$ cat config.mk
export PLATFORM = asap7
export DESIGN_NAME = pipe_stage_reg
export DESIGN_NICKNAME = d
export VERILOG_FILES = /design/src/rtl/pipe_stage_reg_pkg.sv /design/src/rtl/pipe_skid_buf.sv /design/src/rtl/pipe_stage_reg.sv
export SDC_FILE = /design/constraint.sdc
export NUM_CORES = 1
export LEC_CHECK = 0
export ABC_AREA = 0
export BUFFER_PORTS_ARGS = -buffer_cell BUFx2_ASAP7_75t_R
export CORE_MARGIN = 0.75
export CORE_UTILIZATION = 54
export CORNER = TC
export DETAILED_ROUTE_END_ITERATION = 10
export GPL_TIMING_DRIVEN = 0
export MAX_ROUTING_LAYER = M5
export PLACE_DENSITY = 0.85
export SYNTH_ARGS = -nofsm -noshare
export SYNTH_HDL_FRONTEND = slang
export SYNTH_HIERARCHICAL = 1
export SYNTH_MINIMUM_KEEP_SIZE = 0
export SYNTH_SLANG_ARGS = --single-unit
$ cat constraint.sdc
# times in ps, capacitances in fF
create_clock -name clk -period 440 [get_ports clk]
set_clock_uncertainty 10 [all_clocks]
set_input_delay 88 -clock clk [delete_from_list [all_inputs] [get_ports clk]]
set_output_delay 88 -clock clk [all_outputs]
set_load 5 [all_outputs]
$ cat src/rtl/pipe_stage_reg_pkg.sv
// Shared widths, control-field offsets and state encoding for pipeline stage registers.
package pipe_pkg;

  localparam int PIPE_DEST_W = 5;
  localparam int PIPE_CTRL_W = 5;
  localparam int PIPE_DATA_W = 32;

  // Packed control field layout: memwrite[1:0], memread[1:0], memtoreg
  localparam int CTRL_MEMWRITE_LSB = 0;
  localparam int CTRL_MEMREAD_LSB  = 2;
  localparam int CTRL_MEMTOREG_BIT = 4;

  typedef enum logic [1:0] {
    EMPTY = 2'd0,
    ONE   = 2'd1,
    TWO   = 2'd2
  } pipe_state_t;

endpackage

$ cat src/rtl/pipe_skid_buf.sv
// Second-entry holding register for a pipeline stage: one entry plus its valid bit.
module pipe_skid_buf #(
  parameter int DEST_W = 5,
  parameter int CTRL_W = 5,
  parameter int DATA_W = 32
) (
  input  logic              clk,
  input  logic              rst,
  input  logic              load,
  input  logic              clear,
  input  logic [DEST_W-1:0] in_dest,
  input  logic [CTRL_W-1:0] in_ctrl,
  input  logic [DATA_W-1:0] in_data,
  output logic              valid,
  output logic [DEST_W-1:0] dest,
  output logic [CTRL_W-1:0] ctrl,
  output logic [DATA_W-1:0] data
);

  always_ff @(posedge clk or negedge rst) begin
    if (!rst) begin
      valid <= 1'b0;
      dest  <= '0;
      ctrl  <= '0;
      data  <= '0;
    end else if (clear) begin
      valid <= 1'b0;
    end else if (load) begin
      valid <= 1'b1;
      dest  <= in_dest;
      ctrl  <= in_ctrl;
      data  <= in_data;
    end
  end

endmodule

$ cat src/rtl/pipe_stage_reg.sv
// Pipeline stage register with valid/ready handshake, flush and bubble control gating.
// Define PIPE_STAGE_SKID_EN for the two-entry skid variant with a registered in_ready.
//
// state | meaning
// EMPTY | nothing held, out_valid low
// ONE   | main register valid, skid empty
// TWO   | main and skid both valid, in_ready low (skid build only)
module pipe_stage_reg
  import pipe_pkg::*;
#(
  parameter int DEST_W = PIPE_DEST_W,
  parameter int CTRL_W = PIPE_CTRL_W,
  parameter int DATA_W = PIPE_DATA_W
) (
  input  logic              clk,
  input  logic              rst,
  input  logic              flush,
  input  logic              in_valid,
  output logic              in_ready,
  input  logic [DEST_W-1:0] in_dest,
  input  logic [CTRL_W-1:0] in_ctrl,
  input  logic [DATA_W-1:0] in_data,
  output logic              out_valid,
  input  logic              out_ready,
  output logic [DEST_W-1:0] out_dest,
  output logic [CTRL_W-1:0] out_ctrl,
  output logic [DATA_W-1:0] out_data
);

  pipe_state_t       state_q, state_d;
  logic              xfer_in, xfer_out;
  logic              main_load;
  logic [DEST_W-1:0] main_dest, nxt_dest;
  logic [CTRL_W-1:0] main_ctrl, nxt_ctrl;
  logic [DATA_W-1:0] main_data, nxt_data;

  assign out_valid = (state_q != EMPTY);
  assign xfer_in   = in_valid && in_ready;
  assign xfer_out  = out_valid && out_ready;

`ifdef PIPE_STAGE_SKID_EN
  logic              in_ready_q;
  logic              main_from_skid;
  logic              skid_load, skid_clear;
  logic              skid_valid;
  logic [DEST_W-1:0] skid_dest;
  logic [CTRL_W-1:0] skid_ctrl;
  logic [DATA_W-1:0] skid_data;

  pipe_skid_buf #(
    .DEST_W(DEST_W),
    .CTRL_W(CTRL_W),
    .DATA_W(DATA_W)
  ) u_skid (
    .clk    (clk),
    .rst    (rst),
    .load   (skid_load),
    .clear  (skid_clear),
    .in_dest(in_dest),
    .in_ctrl(in_ctrl),
    .in_data(in_data),
    .valid  (skid_valid),
    .dest   (skid_dest),
    .ctrl   (skid_ctrl),
    .data   (skid_data)
  );

  assign in_ready = in_ready_q;
  assign nxt_dest = main_from_skid ? skid_dest : in_dest;
  assign nxt_ctrl = main_from_skid ? skid_ctrl : in_ctrl;
  assign nxt_data = main_from_skid ? skid_data : in_data;

  always_comb begin
    state_d        = state_q;
    main_load      = 1'b0;
    main_from_skid = 1'b0;
    skid_load      = 1'b0;
    skid_clear     = 1'b0;
    if (flush) begin
      state_d    = EMPTY;
      skid_clear = 1'b1;
    end else begin
      case (state_q)
        EMPTY: begin
          if (xfer_in) begin
            main_load = 1'b1;
            state_d   = ONE;
          end
        end
        ONE: begin
          if (xfer_in && xfer_out) begin
            main_load = 1'b1;
          end else if (xfer_in) begin
            skid_load = 1'b1;
            state_d   = TWO;
          end else if (xfer_out) begin
            state_d = EMPTY;
          end
        end
        TWO: begin
          // Skid always drains into main before anything new is accepted
          if (xfer_out && skid_valid) begin
            main_load      = 1'b1;
            main_from_skid = 1'b1;
            skid_clear     = 1'b1;
            state_d        = ONE;
          end
        end
        default: state_d = EMPTY;
      endcase
    end
  end

  always_ff @(posedge clk or negedge rst) begin
    if (!rst) in_ready_q <= 1'b1;
    else      in_ready_q <= (state_d != TWO);
  end
`else
  assign in_ready = out_ready || !out_valid;
  assign nxt_dest = in_dest;
  assign nxt_ctrl = in_ctrl;
  assign nxt_data = in_data;

  always_comb begin
    state_d   = state_q;
    main_load = 1'b0;
    if (flush) begin
      state_d = EMPTY;
    end else if (xfer_in) begin
      main_load = 1'b1;
      state_d   = ONE;
    end else if (xfer_out) begin
      state_d = EMPTY;
    end
  end
`endif

  always_ff @(posedge clk or negedge rst) begin
    if (!rst) begin
      state_q   <= EMPTY;
      main_dest <= '0;
      main_ctrl <= '0;
      main_data <= '0;
    end else begin
      state_q <= state_d;
      if (main_load) begin
        main_dest <= nxt_dest;
        main_ctrl <= nxt_ctrl;
        main_data <= nxt_data;
      end
    end
  end

  assign out_dest = main_dest;
  assign out_data = main_data;
  // A bubble must never present memwrite/memread/memtoreg downstream
  assign out_ctrl = out_valid ? main_ctrl : '0;

endmodule

=== Yosys cells after proc, flatten, opt, wreduce, memory -nomap -nowiden ===
Cells that the tools add are included.

* Add/sub/neg operators: 0
* $mul: 0
* Div/mod/pow operators: 0
* $lt $le $gt $ge: 0
* Equal/unequal tests: 0
* Shift operators: 0
* Mux-type cells: 6
* Bitwise gates (word level): 0
* Reductions and logical operators: 6

{| class="wikitable"
|+ Operators by type and width
! cell !! count
|-
| $mux 2 || 3
|-
| $mux 5 || 1
|-
| $reduce_bool 3->1 || 1
|-
| $logic_and 1x1->1 || 2
|-
| $mux 1 || 2
|-
| $reduce_bool 2->1 || 1
|-
| $logic_not 1->1 || 1
|-
| $logic_or 1x1->1 || 1
|}

* Register bits after elaboration: 44
* Latch bits: 0
* Bits in writable memories: 0
* ROM bits: 0
* Memories: 0

=== Longest topological paths before layout ===
Gate-level depths: netlist of the first run.

* Word-level depth: 6
* Depth in mapped cells: 6

=== Worst setup path after synthesis of the first run ===
No wires, ideal clock.

* Path type: input to output
* Start point: input port out_ready
* End point: output port in_ready
* Arrival: 157.2 ps
* Slack: 184.8 ps
* Stages: 3
* Path buffers: 2
* Cells stage by stage: OR2x6 BUFx12f BUFx4f

* Longest elaborated chain between the ends: 1

{| class="wikitable"
|+ Ends and longest elaborated chain
! element !! line !! source
|-
| start: declaration || pipe_stage_reg.sv:24 || <nowiki>input logic out_ready,</nowiki>
|-
| $logic_or 1x1->1 || pipe_stage_reg.sv:119 || <nowiki>assign in_ready = out_ready || !out_valid;</nowiki>
|-
| end: declaration || pipe_stage_reg.sv:19 || <nowiki>output logic in_ready,</nowiki>
|}

Every way passes these cells.

=== Worst setup path in the final report of the first run ===
* Start point: register state_q[0]
* End point: output port in_ready

* Longest elaborated chain between the ends: 3

{| class="wikitable"
|+ Ends and longest elaborated chain
! element !! line !! source
|-
| start: declaration || pipe_stage_reg.sv:30 || <nowiki>pipe_state_t state_q, state_d;</nowiki>
|-
| start signal: assignment || pipe_stage_reg.sv:145 || <nowiki>state_q <= state_d;</nowiki>
|-
| $reduce_bool 2->1 || pipe_stage_reg.sv:37 || <nowiki>assign out_valid = (state_q != EMPTY);</nowiki>
|-
| $logic_not 1->1 || pipe_stage_reg.sv:119 ||
|-
| $logic_or 1x1->1 || pipe_stage_reg.sv:119 ||
|}

Every way passes these cells.

==> results of run 1 <==
cells in the final DEF, fill, tap and decap left out, types with 2 or more instances in the layout:
cell type | netlist | routed
DFFASRHQNx1 | 43 | 43
INVx1 | 45 | 45
AO21x2 | 40 | 40
BUFx2 | 9 | 103
AND4x1 | 42 | 42
TIEHIx1 | 1 | 43
AO21x1 | 2 | 2
BUFx3 | 3 | 3
NOR2x1 | 5 | 5
BUFx6f | 5 | 5
worst paths after layout:
path | cells after the start | end
min in group asynchronous | 1 | out_data[1]
max reg2reg | 6 | out_data[12]
min | 2 | state_q[0]
max in group asynchronous | 1 | out_data[17]
min reg2reg | 2 | out_data[27]
max | 5 | in_ready
area by class of cell:
| type | instances | area, um^2 |
|---|---|---|
| multi-input cells | 92 | 9.56 |
| inverters | 45 | 1.97 |
| well taps | 54 | 1.57 |
| repair buffers | 89 | 6.49 |
| clock buffers | 7 | 0.744 |
| flip-flops and latches | 43 | 16.3 |
| fillers | 304 | 13.4 |
| tie cells | 43 | 1.88 |
| plain buffers | 19 | 2.03 |
cell usage after synthesis (all sizes together):
library cell	count	area (um^2)
INV	45	1.97
BUF	19	2.03
AOI21	1	0.117
AND4	42	4.29
OR2	1	0.175
AO21	42	4.26
DFFASRHQN	43	16.3
TIEHI	1	0.0437
NOR2	5	0.437
NAND3	1	0.292
sequential cells by signal (all words and copies together), names as in the netlist:
name / count
out_data: 32
out_dest: 5
state_q: 1
main_ctrl: 5
through the flow:
step / hold slack [ps] / utilization [%] / setup WS, ps / std cells / power, mW
floorplan: 56.8 / - / 185 / 242 / 0.198
global placement: 61.3 / 73.8 / 136 / 385 / 0.229
detailed placement: 61.7 / 73.8 / 136 / 385 / 0.230
CTS: 25.8 / 75.2 / 92.1 / 392 / 0.291
global route: 23.1 / 75.2 / 83.3 / 392 / 0.300
finish: 26.6 / 75.2 / 92.5 / 392 / 0.291
routing by layer:
layer / track usage, % / share of wire, %
M4: 3.73 / 12
M3: 17.8 / 45
M6: - / 0
M5: 4.13 / 6.3
M7: - / 0
M2: 22.4 / 36
cell families (layout without fill, tap and decap cells):
group,after synthesis,count (layout),synth area share (%)
buffers and inverters,64,160,13.4
AND/OR/NAND/NOR,49,49,17.4
AO/OA/AOI/OAI,43,43,14.6
flip-flops,43,43,54.5
other,1,43,0.146
power by group through the flow:
stage               registers, mW  clock network [mW]  logic [mW]
finish                      0.119              0.0637       0.108
global route                0.119              0.0672       0.113
global placement            0.122                   0       0.107
floorplan                   0.121                   0      0.0765
detailed placement          0.122                   0       0.108
CTS                         0.119              0.0642       0.109
==> results.sh, run 1 <==
export IMPL_p_clk_share_pct=21.9
export IMPL_setup_tns_ps=0
export IMPL_initialDrtViolationCount=32
export IMPL_total_leakage_power_nw=27.4
export IMPL_critPathSlowestCell="DFFASRHQNx1"
export IMPL_stdcell_area_um2=40.5
export IMPL_wl_per_cell_um=1.53
export IMPL_first_global_vias=2298
export IMPL_pwr_share_seq_pct=40.8
export IMPL_startpoint="state_q[0]"
export IMPL_crit_buf_inv=4
export IMPL_worstSkewPairLatency_ps=53
export IMPL_hp_start="flush"
export IMPL_fp_dieH_um=8.94
export IMPL_vias_per_cell=5.97
export IMPL_grt_overflow=0
export IMPL_diodes=0
export IMPL_vias=2340
export IMPL_clock_tree_root_cell="BUFx2"
export IMPL_drv_slew=0
export IMPL_switching_share_pct=36.0
export IMPL_grt_max_degree=44
export IMPL_grt_usage_pct=12.6
export IMPL_start_kind="flip-flop"
export IMPL_peakVddDrop_mv=1.45
export IMPL_setup_viol=0
export IMPL_port_buffers=89
export IMPL_cts_tree="done"
export IMPL_drive_gt1_share_pct=46.4
export IMPL_nets=385
export IMPL_place_detailed_hpwl_um=455
export IMPL_hold_path_class="in2reg"
export IMPL_crit_family="buffers and inverters"
export IMPL_comb_power_share_pct=37.2
export IMPL_endpoint_kind="primary output"
export IMPL_relSlewSlack_pct=42.8
export IMPL_drt_pass1_iterations=4
export IMPL_cap_viol_max_count=0
export IMPL_grt_pass1_wl_um=986
export IMPL_gp_congestion=0.608
export IMPL_critPathKind="reg2out"
export IMPL_postCtsSetupBuffers=0
export IMPL_p_int_mw=0.186
export IMPL_yosys_cell_types_count=15
export IMPL_htree_levels=2
export IMPL_ys_ff_latch=43
export IMPL_slowest_delay_ps=67
export IMPL_arrival_ps=250
export IMPL_fmax_mhz=2880
export IMPL_required_ps=342
export IMPL_powerDensity_nw_per_um2=7170
export IMPL_cts_resized=0
export IMPL_crit_reg2reg_launch="state_q[0]"
export IMPL_hold_viol=0
export IMPL_postCtsHoldBufs=0
export IMPL_fp_dieW_um=8.94
export IMPL_postPlaceCellArea_um2=39.8
export IMPL_status="complete, no violations"
export IMPL_p_sw_mw=0.105
export IMPL_dr_wl_m4_um=70
export IMPL_cp_max_fo=10
export IMPL_rsz0062_at_grt="no"
export IMPL_worst_pin_slew_ps=183
export IMPL_m2_length_um=219
export IMPL_rows=27
export IMPL_ys_warnings_count=32
export IMPL_synthCells=200
export IMPL_numCtsBuffers=5
export IMPL_ant_nets=0
export IMPL_avgSynthCellArea_um2=0.150
export IMPL_cp_cell_sequence="BUFx6f -> OR2x6 -> BUFx12f -> BUFx4f -> BUFx2"
export IMPL_initial_utilization_pct=55.4
export IMPL_num_io_pins=91
export IMPL_synth_seq_area_share_pct=54.5
export IMPL_area_growth_pct=35.6
export IMPL_clk_path_buf_depth=2
export IMPL_cts_sinks=43
export IMPL_reg2reg_setup_slack_ps=193
export IMPL_core_area_um2=53.9
export IMPL_period_needed_ps=347
export IMPL_finalCritPeriodShare_pct=79.0
export IMPL_m3WireLength_um=272
export IMPL_drt_total_wl_um=601
export IMPL_route_detailed_drc=0
export IMPL_syn_area_um2=29.9
export IMPL_die_area_um2=79.9
export IMPL_clk_pin_slew_ps=37
No activity file was read; power rests on OpenSTA's default activity.
==> run 2: changes to the inputs <==
--- a/config.mk
+++ b/config.mk
@@ -5,15 +5,15 @@
 export SDC_FILE = /design/constraint.sdc
 export NUM_CORES = 1
 export LEC_CHECK = 0
-export ABC_AREA = 0
+export ABC_AREA = 1
 export BUFFER_PORTS_ARGS = -buffer_cell BUFx2_ASAP7_75t_R
 export CORE_MARGIN = 0.75
-export CORE_UTILIZATION = 54
+export CORE_UTILIZATION = 53
 export CORNER = TC
 export DETAILED_ROUTE_END_ITERATION = 10
 export GPL_TIMING_DRIVEN = 0
 export MAX_ROUTING_LAYER = M5
-export PLACE_DENSITY = 0.85
+export PLACE_DENSITY = 0.8
 export SYNTH_ARGS = -nofsm -noshare
 export SYNTH_HDL_FRONTEND = slang
 export SYNTH_HIERARCHICAL = 1
==> constraint.sdc (replaced) <==
# times in ps, capacitances in fF
create_clock -name clk -period 355 [get_ports clk]
set_clock_uncertainty 10 [all_clocks]
set_input_delay 71 -clock clk [delete_from_list [all_inputs] [get_ports clk]]
set_output_delay 71 -clock clk [all_outputs]
set_load 5 [all_outputs]
==> results.sh, run 2 <==
export IMPL_ant_nets=0
export IMPL_grt_usage_pct=11.4
export IMPL_crit_reg2reg_launch="state_q[0]"
export IMPL_synthAdderAreaFrac_pct=0
export IMPL_postPlaceCellArea_um2=48.6
export IMPL_synth_comb_area_leader="simple AND/OR/NAND/NOR gates"
export IMPL_initial_utilization_pct=54.1
export IMPL_min_to="main_ctrl[0]"
export IMPL_yosys_cell_types_count=18
export IMPL_synth_compound_area_share_pct=13.0
export IMPL_switching_share_pct=40.2
export IMPL_stdcell_area_um2=49.8
export IMPL_worst_pin_slew_ps=191
export IMPL_nets=433
export IMPL_grt_pass1_wl_um=1130
export IMPL_vias_per_cell=5.69
export IMPL_synth_top_area_cell="DFFASRHQNx1"
export IMPL_cts_resized=0
export IMPL_synth_seq_area_share_pct=42.5
export IMPL_cp_cell_sequence="BUFx6f -> NOR2x2 -> INVx8 -> BUFx12f -> BUFx2"
export IMPL_postCtsHoldBufs=0
export IMPL_yosys_most_used_dff="DFFASRHQNx1"
export IMPL_crit_cells=5
export IMPL_setup_viol=0
export IMPL_drv_slew=0
export IMPL_comb_power_share_pct=40.0
export IMPL_clock_tree_root_cell="BUFx2"
export IMPL_drive_gt1_share_pct=43.4
export IMPL_min_path_cells=3
export IMPL_clk_pin_slew_ps=40
export IMPL_vias=2557
export IMPL_arrival_ps=250
export IMPL_drt_total_wl_um=684
export IMPL_ys_warnings_count=32
export IMPL_area_growth_pct=29.8
export IMPL_avgSynthCellArea_um2=0.159
export IMPL_setup_tns_ps=0
export IMPL_layout_common_cells="BUFx2, DFFASRHQNx1, TIEHIx1, AOI21x1, NOR3x1"
export IMPL_hold_path_class="in2reg"
export IMPL_cp_max_fo=10
export IMPL_port_buffers=90
export IMPL_cts_sinks=43
export IMPL_finalCritPeriodShare_pct=93.2
export IMPL_worstSkewPairLatency_ps=53
export IMPL_crit_buf_inv=4
export IMPL_seqCellArea_um2=16.3
export IMPL_fp_dieH_um=10.0
export IMPL_startpoint="state_q[0]"
export IMPL_num_io_pins=91
export IMPL_p_clk_share_pct=19.8
export IMPL_first_global_vias=2601
export IMPL_total_leakage_power_nw=33.5
export IMPL_cap_viol_max_count=0
export IMPL_postCtsSetupBuffers=0
export IMPL_diodes=0
export IMPL_largest_register_ff_count=32
export IMPL_fmax_mhz=3020
export IMPL_reg2reg_setup_slack_ps=119
export IMPL_status="complete, no violations"
export IMPL_wl_per_cell_um=1.52
export IMPL_crit_family="buffers and inverters"
export IMPL_period_needed_ps=331
export IMPL_numCtsBuffers=5
export IMPL_clk_path_buf_depth=2
export IMPL_final_common_cell="BUFx2"
export IMPL_initialDrtViolationCount=30
export IMPL_pwr_share_seq_pct=40.2
export IMPL_yosys_top_cells_count="DFFASRHQNx1, AOI21x1, NOR3x1"
export IMPL_rows=31
export IMPL_synth_xor_area_share_pct=0
export IMPL_yosys_top_cells_area="DFFASRHQNx1, NOR3x1, AOI21x1, NOR2x1, INVx2"
export IMPL_syn_area_um2=38.4
export IMPL_slowest_delay_ps=67
export IMPL_multiInputGateArea_um2=16.8
export IMPL_synth_most_common_cell="DFFASRHQNx1"
export IMPL_r2r_end="out_data[17]"
export IMPL_hp_start="in_ctrl[0]"
export IMPL_r2r_cells=6
export IMPL_route_detailed_drc=0
export IMPL_ys_ff_latch=43
export IMPL_htree_levels=2
export IMPL_powerDensity_nw_per_um2=8310
export IMPL_relSlewSlack_pct=40.2
export IMPL_p_int_mw=0.248
export IMPL_drt_pass1_iterations=2
export IMPL_peakVddDrop_mv=2.31
export IMPL_fp_dieW_um=10.0
export IMPL_critPathKind="reg2out"
export IMPL_cts_tree="done"
export IMPL_grt_max_degree=44
export IMPL_place_detailed_hpwl_um=514
export IMPL_p_sw_mw=0.166
export IMPL_endpoint_kind="primary output"
export IMPL_synth_top_cell_area_share_pct=42.5
export IMPL_grt_overflow=0
export IMPL_required_ps=274
export IMPL_die_area_um2=100
export IMPL_rsz0062_at_grt="no"
export IMPL_core_area_um2=71.0
export IMPL_fillCellCount=423
export IMPL_start_kind="flip-flop"
export IMPL_gp_congestion=0.567
export IMPL_hold_viol=0
export IMPL_yosys_area_share_simple_pct=30.6
export IMPL_async_flop_share_pct=100
export IMPL_critPathSlowestCell="DFFASRHQNx1"
export IMPL_synthCells=242
-- run 2: cell count changes in the layout (fill, tap and decap cells not counted), moves of 3 or more --
cell,previous run,this run
AND4x1,42,0
NOR3x1,0,42
AOI21x1,1,42
AO21x2,40,0
INVx1,45,10
NOR2x1,5,39
INVx2,0,26
NOR2x2,0,10
INVx4,0,6
BUFx3,3,8
BUFx12f,1,4
BUFx2,103,100
INVx3,0,3
-- run 2: worst max-delay path by stage --
stage / to / slack (ps)
after global placement: in_ready / 70
after CTS: in_ready / 6
after floorplan: in_ready / 111
final: in_ready / 24
after global routing: in_ready / 11
after detailed placement: in_ready / 69
-- run 2: power groups by stage --
stage	registers, mW	clock network (mW)	logic (mW)
3_5_place_dp	0.171	0	0.166
5_1_grt	0.168	0.0856	0.174
3_3_place_gp	0.171	0	0.164
4_1_cts	0.167	0.0825	0.166
2_1_floorplan	0.170	0	0.121
6_report	0.167	0.0818	0.166
-- run 2: layout make-up --
class / instances / area share, %
tap: 62 / 3.63
sequential: 43 / 32.7
multi-input combinational: 135 / 33.6
clock buffer: 8 / 1.58
tie: 43 / 3.78
inverter: 46 / 5.71
timing repair buffer: 95 / 14.0
buffer: 17 / 4.92
-- run 2: kinds of logic after synthesis --
family,Yosys count
compound gates,43
other cells,1
buf+inv,63
simple gates,92
flops,43
-- run 2: tightest hold or removal path, stage by stage --
cell	delay, ps
BUFx2	16
NOR3x1	12
NOR2x1	9
-- run 2: stage by stage --
stage / power, mW / worst slack, ps / hold WS [ps] / util (%) / std cells
final: 0.414 / 24.1 / 20.9 / 70.2 / 449
after CTS: 0.415 / 6.40 / 20.2 / 69.6 / 444
after detailed placement: 0.337 / 69.4 / 60.0 / 68.5 / 436
after global routing: 0.427 / 10.7 / 18.4 / 70.2 / 449
after global placement: 0.335 / 69.5 / 59.3 / 68.5 / 436
after floorplan: 0.291 / 111 / 39.8 / - / 284
-- run 2: metal layers --
metal	routed length (um)	share of wire [%]	up-vias	track usage (%)
M5	38	5.6	0	3.24
M2	254	37	1381	19.2
M1	-	-	991	-
M6	0	0	0	-
M3	325	48	142	17.2
M4	66	9.6	43	3.39
M7	0	0	-	-
==> run 3: changes to the inputs <==
--- a/config.mk
+++ b/config.mk
@@ -6,14 +6,14 @@
 export NUM_CORES = 1
 export LEC_CHECK = 0
 export ABC_AREA = 1
-export BUFFER_PORTS_ARGS = -buffer_cell BUFx2_ASAP7_75t_R
 export CORE_MARGIN = 0.75
-export CORE_UTILIZATION = 53
+export CORE_UTILIZATION = 58
 export CORNER = TC
 export DETAILED_ROUTE_END_ITERATION = 10
+export DONT_BUFFER_PORTS = 1
 export GPL_TIMING_DRIVEN = 0
 export MAX_ROUTING_LAYER = M5
-export PLACE_DENSITY = 0.8
+export PLACE_DENSITY = 0.74
 export SYNTH_ARGS = -nofsm -noshare
 export SYNTH_HDL_FRONTEND = slang
 export SYNTH_HIERARCHICAL = 1
==> results.sh, run 3 (same netlist as run 2, synthesis figures left out) <==
export IMPL_core_area_um2=63.4
export IMPL_period_needed_ps=320
export IMPL_wl_per_cell_um=1.75
export IMPL_setup_slack_ps=35.3
export IMPL_port_buffers=0
export IMPL_layout_common_cells="DFFASRHQNx1, TIEHIx1, AOI21x1, NOR3x1, NOR2x1"
export IMPL_drt_total_wl_um=613
export IMPL_route_detailed_drc=0
export IMPL_m3WireLength_um=268
export IMPL_numCtsBuffers=5
export IMPL_clk_pin_slew_ps=36
export IMPL_ant_nets=0
export IMPL_area_growth_pct=10.7
export IMPL_dp_worst_setup_slack_ps=99.1
export IMPL_cts_sinks=43
export IMPL_clk_path_buf_depth=2
export IMPL_rows=29
export IMPL_grt_overflow=0
export IMPL_fmax_mhz=3130
export IMPL_first_global_vias=2061
export IMPL_min_path_cells=2
export IMPL_relSlewSlack_pct=40.6
export IMPL_largest_register_ff_count=32
export IMPL_r2r_cells=5
export IMPL_hold_viol=0
export IMPL_num_io_pins=91
export IMPL_m2_length_um=210
export IMPL_peakVddDrop_mv=2.13
export IMPL_clock_tree_root_cell="BUFx2"
export IMPL_layout_cells_non_filler=350
export IMPL_vias=2090
export IMPL_postCtsSetupBuffers=0
export IMPL_place_detailed_hpwl_um=458
export IMPL_initialDrtViolationCount=22
export IMPL_drv_slew=0
export IMPL_powerDensity_nw_per_um2=8390
export IMPL_nets=340
export IMPL_setup_tns_ps=0
export IMPL_fp_dieW_um=9.64
export IMPL_grt_pass1_wl_um=975
export IMPL_fp_dieH_um=9.64
export IMPL_rsz0062_at_grt="no"
export IMPL_endpoint_kind="primary output"
export IMPL_vias_per_cell=5.97
export IMPL_cts_tree="done"
export IMPL_die_area_um2=92.8
export IMPL_status="complete, no violations"
export IMPL_p_total_mw=0.356
export IMPL_postCtsHoldBufs=1
export IMPL_start_kind="flip-flop"
export IMPL_worst_pin_slew_ps=190
export IMPL_drt_pass1_iterations=3
export IMPL_cp_max_fo=10
export IMPL_diodes=0
export IMPL_required_ps=274
export IMPL_setup_viol=0
export IMPL_critPathKind="reg2out"
export IMPL_cts_resized=0
export IMPL_htree_levels=2
export IMPL_arrival_ps=239
export IMPL_total_leakage_power_nw=25.9
export IMPL_cap_viol_max_count=0
export IMPL_finalCritPeriodShare_pct=90.1
export IMPL_hold_path_class="in2reg"
export IMPL_worstSkewPairLatency_ps=52
export IMPL_dr_wl_m4_um=73
export IMPL_placedCellCount=342
export IMPL_grt_usage_pct=11.3
export IMPL_drive_gt1_share_pct=25.0
export IMPL_grt_max_degree=44
export IMPL_initial_utilization_pct=60.5
export IMPL_gp_congestion=0.545
-- run 3: metrics by stage --
step / instance area (um^2) / util, % / hold slack [ps]
6_report: 42.5 / 67.0 / 5.42
5_1_grt: 42.5 / 67.0 / 0.0444
4_1_cts: 42.4 / 66.9 / 4.12
3_5_place_dp: 41.9 / 66.1 / 40.3
3_3_place_gp: 41.9 / 66.1 / 40.4
2_1_floorplan: 40.2 / - / 39.8
-- run 3: area by class of cell --
type,instances,area (um^2)
inverters,46,2.84
plain buffers,17,2.45
repair buffers,2,0.146
fillers,334,20.9
tie cells,43,1.88
well taps,58,1.69
clock buffers,6,0.437
multi-input cells,135,16.8
flip-flops and latches,43,16.3
-- run 3: power by group --
part           leakage [nW]  switching (mW)  internal [mW]
Clock                 0.409          0.0419         0.0173
Sequential             8.08          0.0131          0.154
Combinational          17.4          0.0968         0.0338
-- run 3: routing by layer --
| layer | GRT usage (%) | up-vias | part of all wire (%) |
|---|---|---|---|
| M3 | 15.7 | 142 | 44 |
| M4 | 4.40 | 58 | 12 |
| M5 | 4.55 | 0 | 9.8 |
| M6 | - | 0 | 0 |
| M7 | - | - | 0 |
| M1 | - | 803 | - |
| M2 | 18.6 | 1087 | 34 |
-- run 3: path summary, 6_finish.rpt --
check                             start           end  slack [ps]
max                          state_q[0]      in_ready          35
min                          in_data[1]   out_data[1]           5
max reg2reg                  state_q[0]  out_data[30]         122
min reg2reg                main_ctrl[1]  main_ctrl[1]          62
max in group asynchronous           rst   out_data[8]         257
min in group asynchronous           rst   out_dest[1]          40
-- run 3: critical path, cell delays in order (launching register included) --
cell,delay [ps]
DFFASRHQNx1,66
BUFx6f,27
NOR2x2,37
INVx8,23
BUFx12f,26
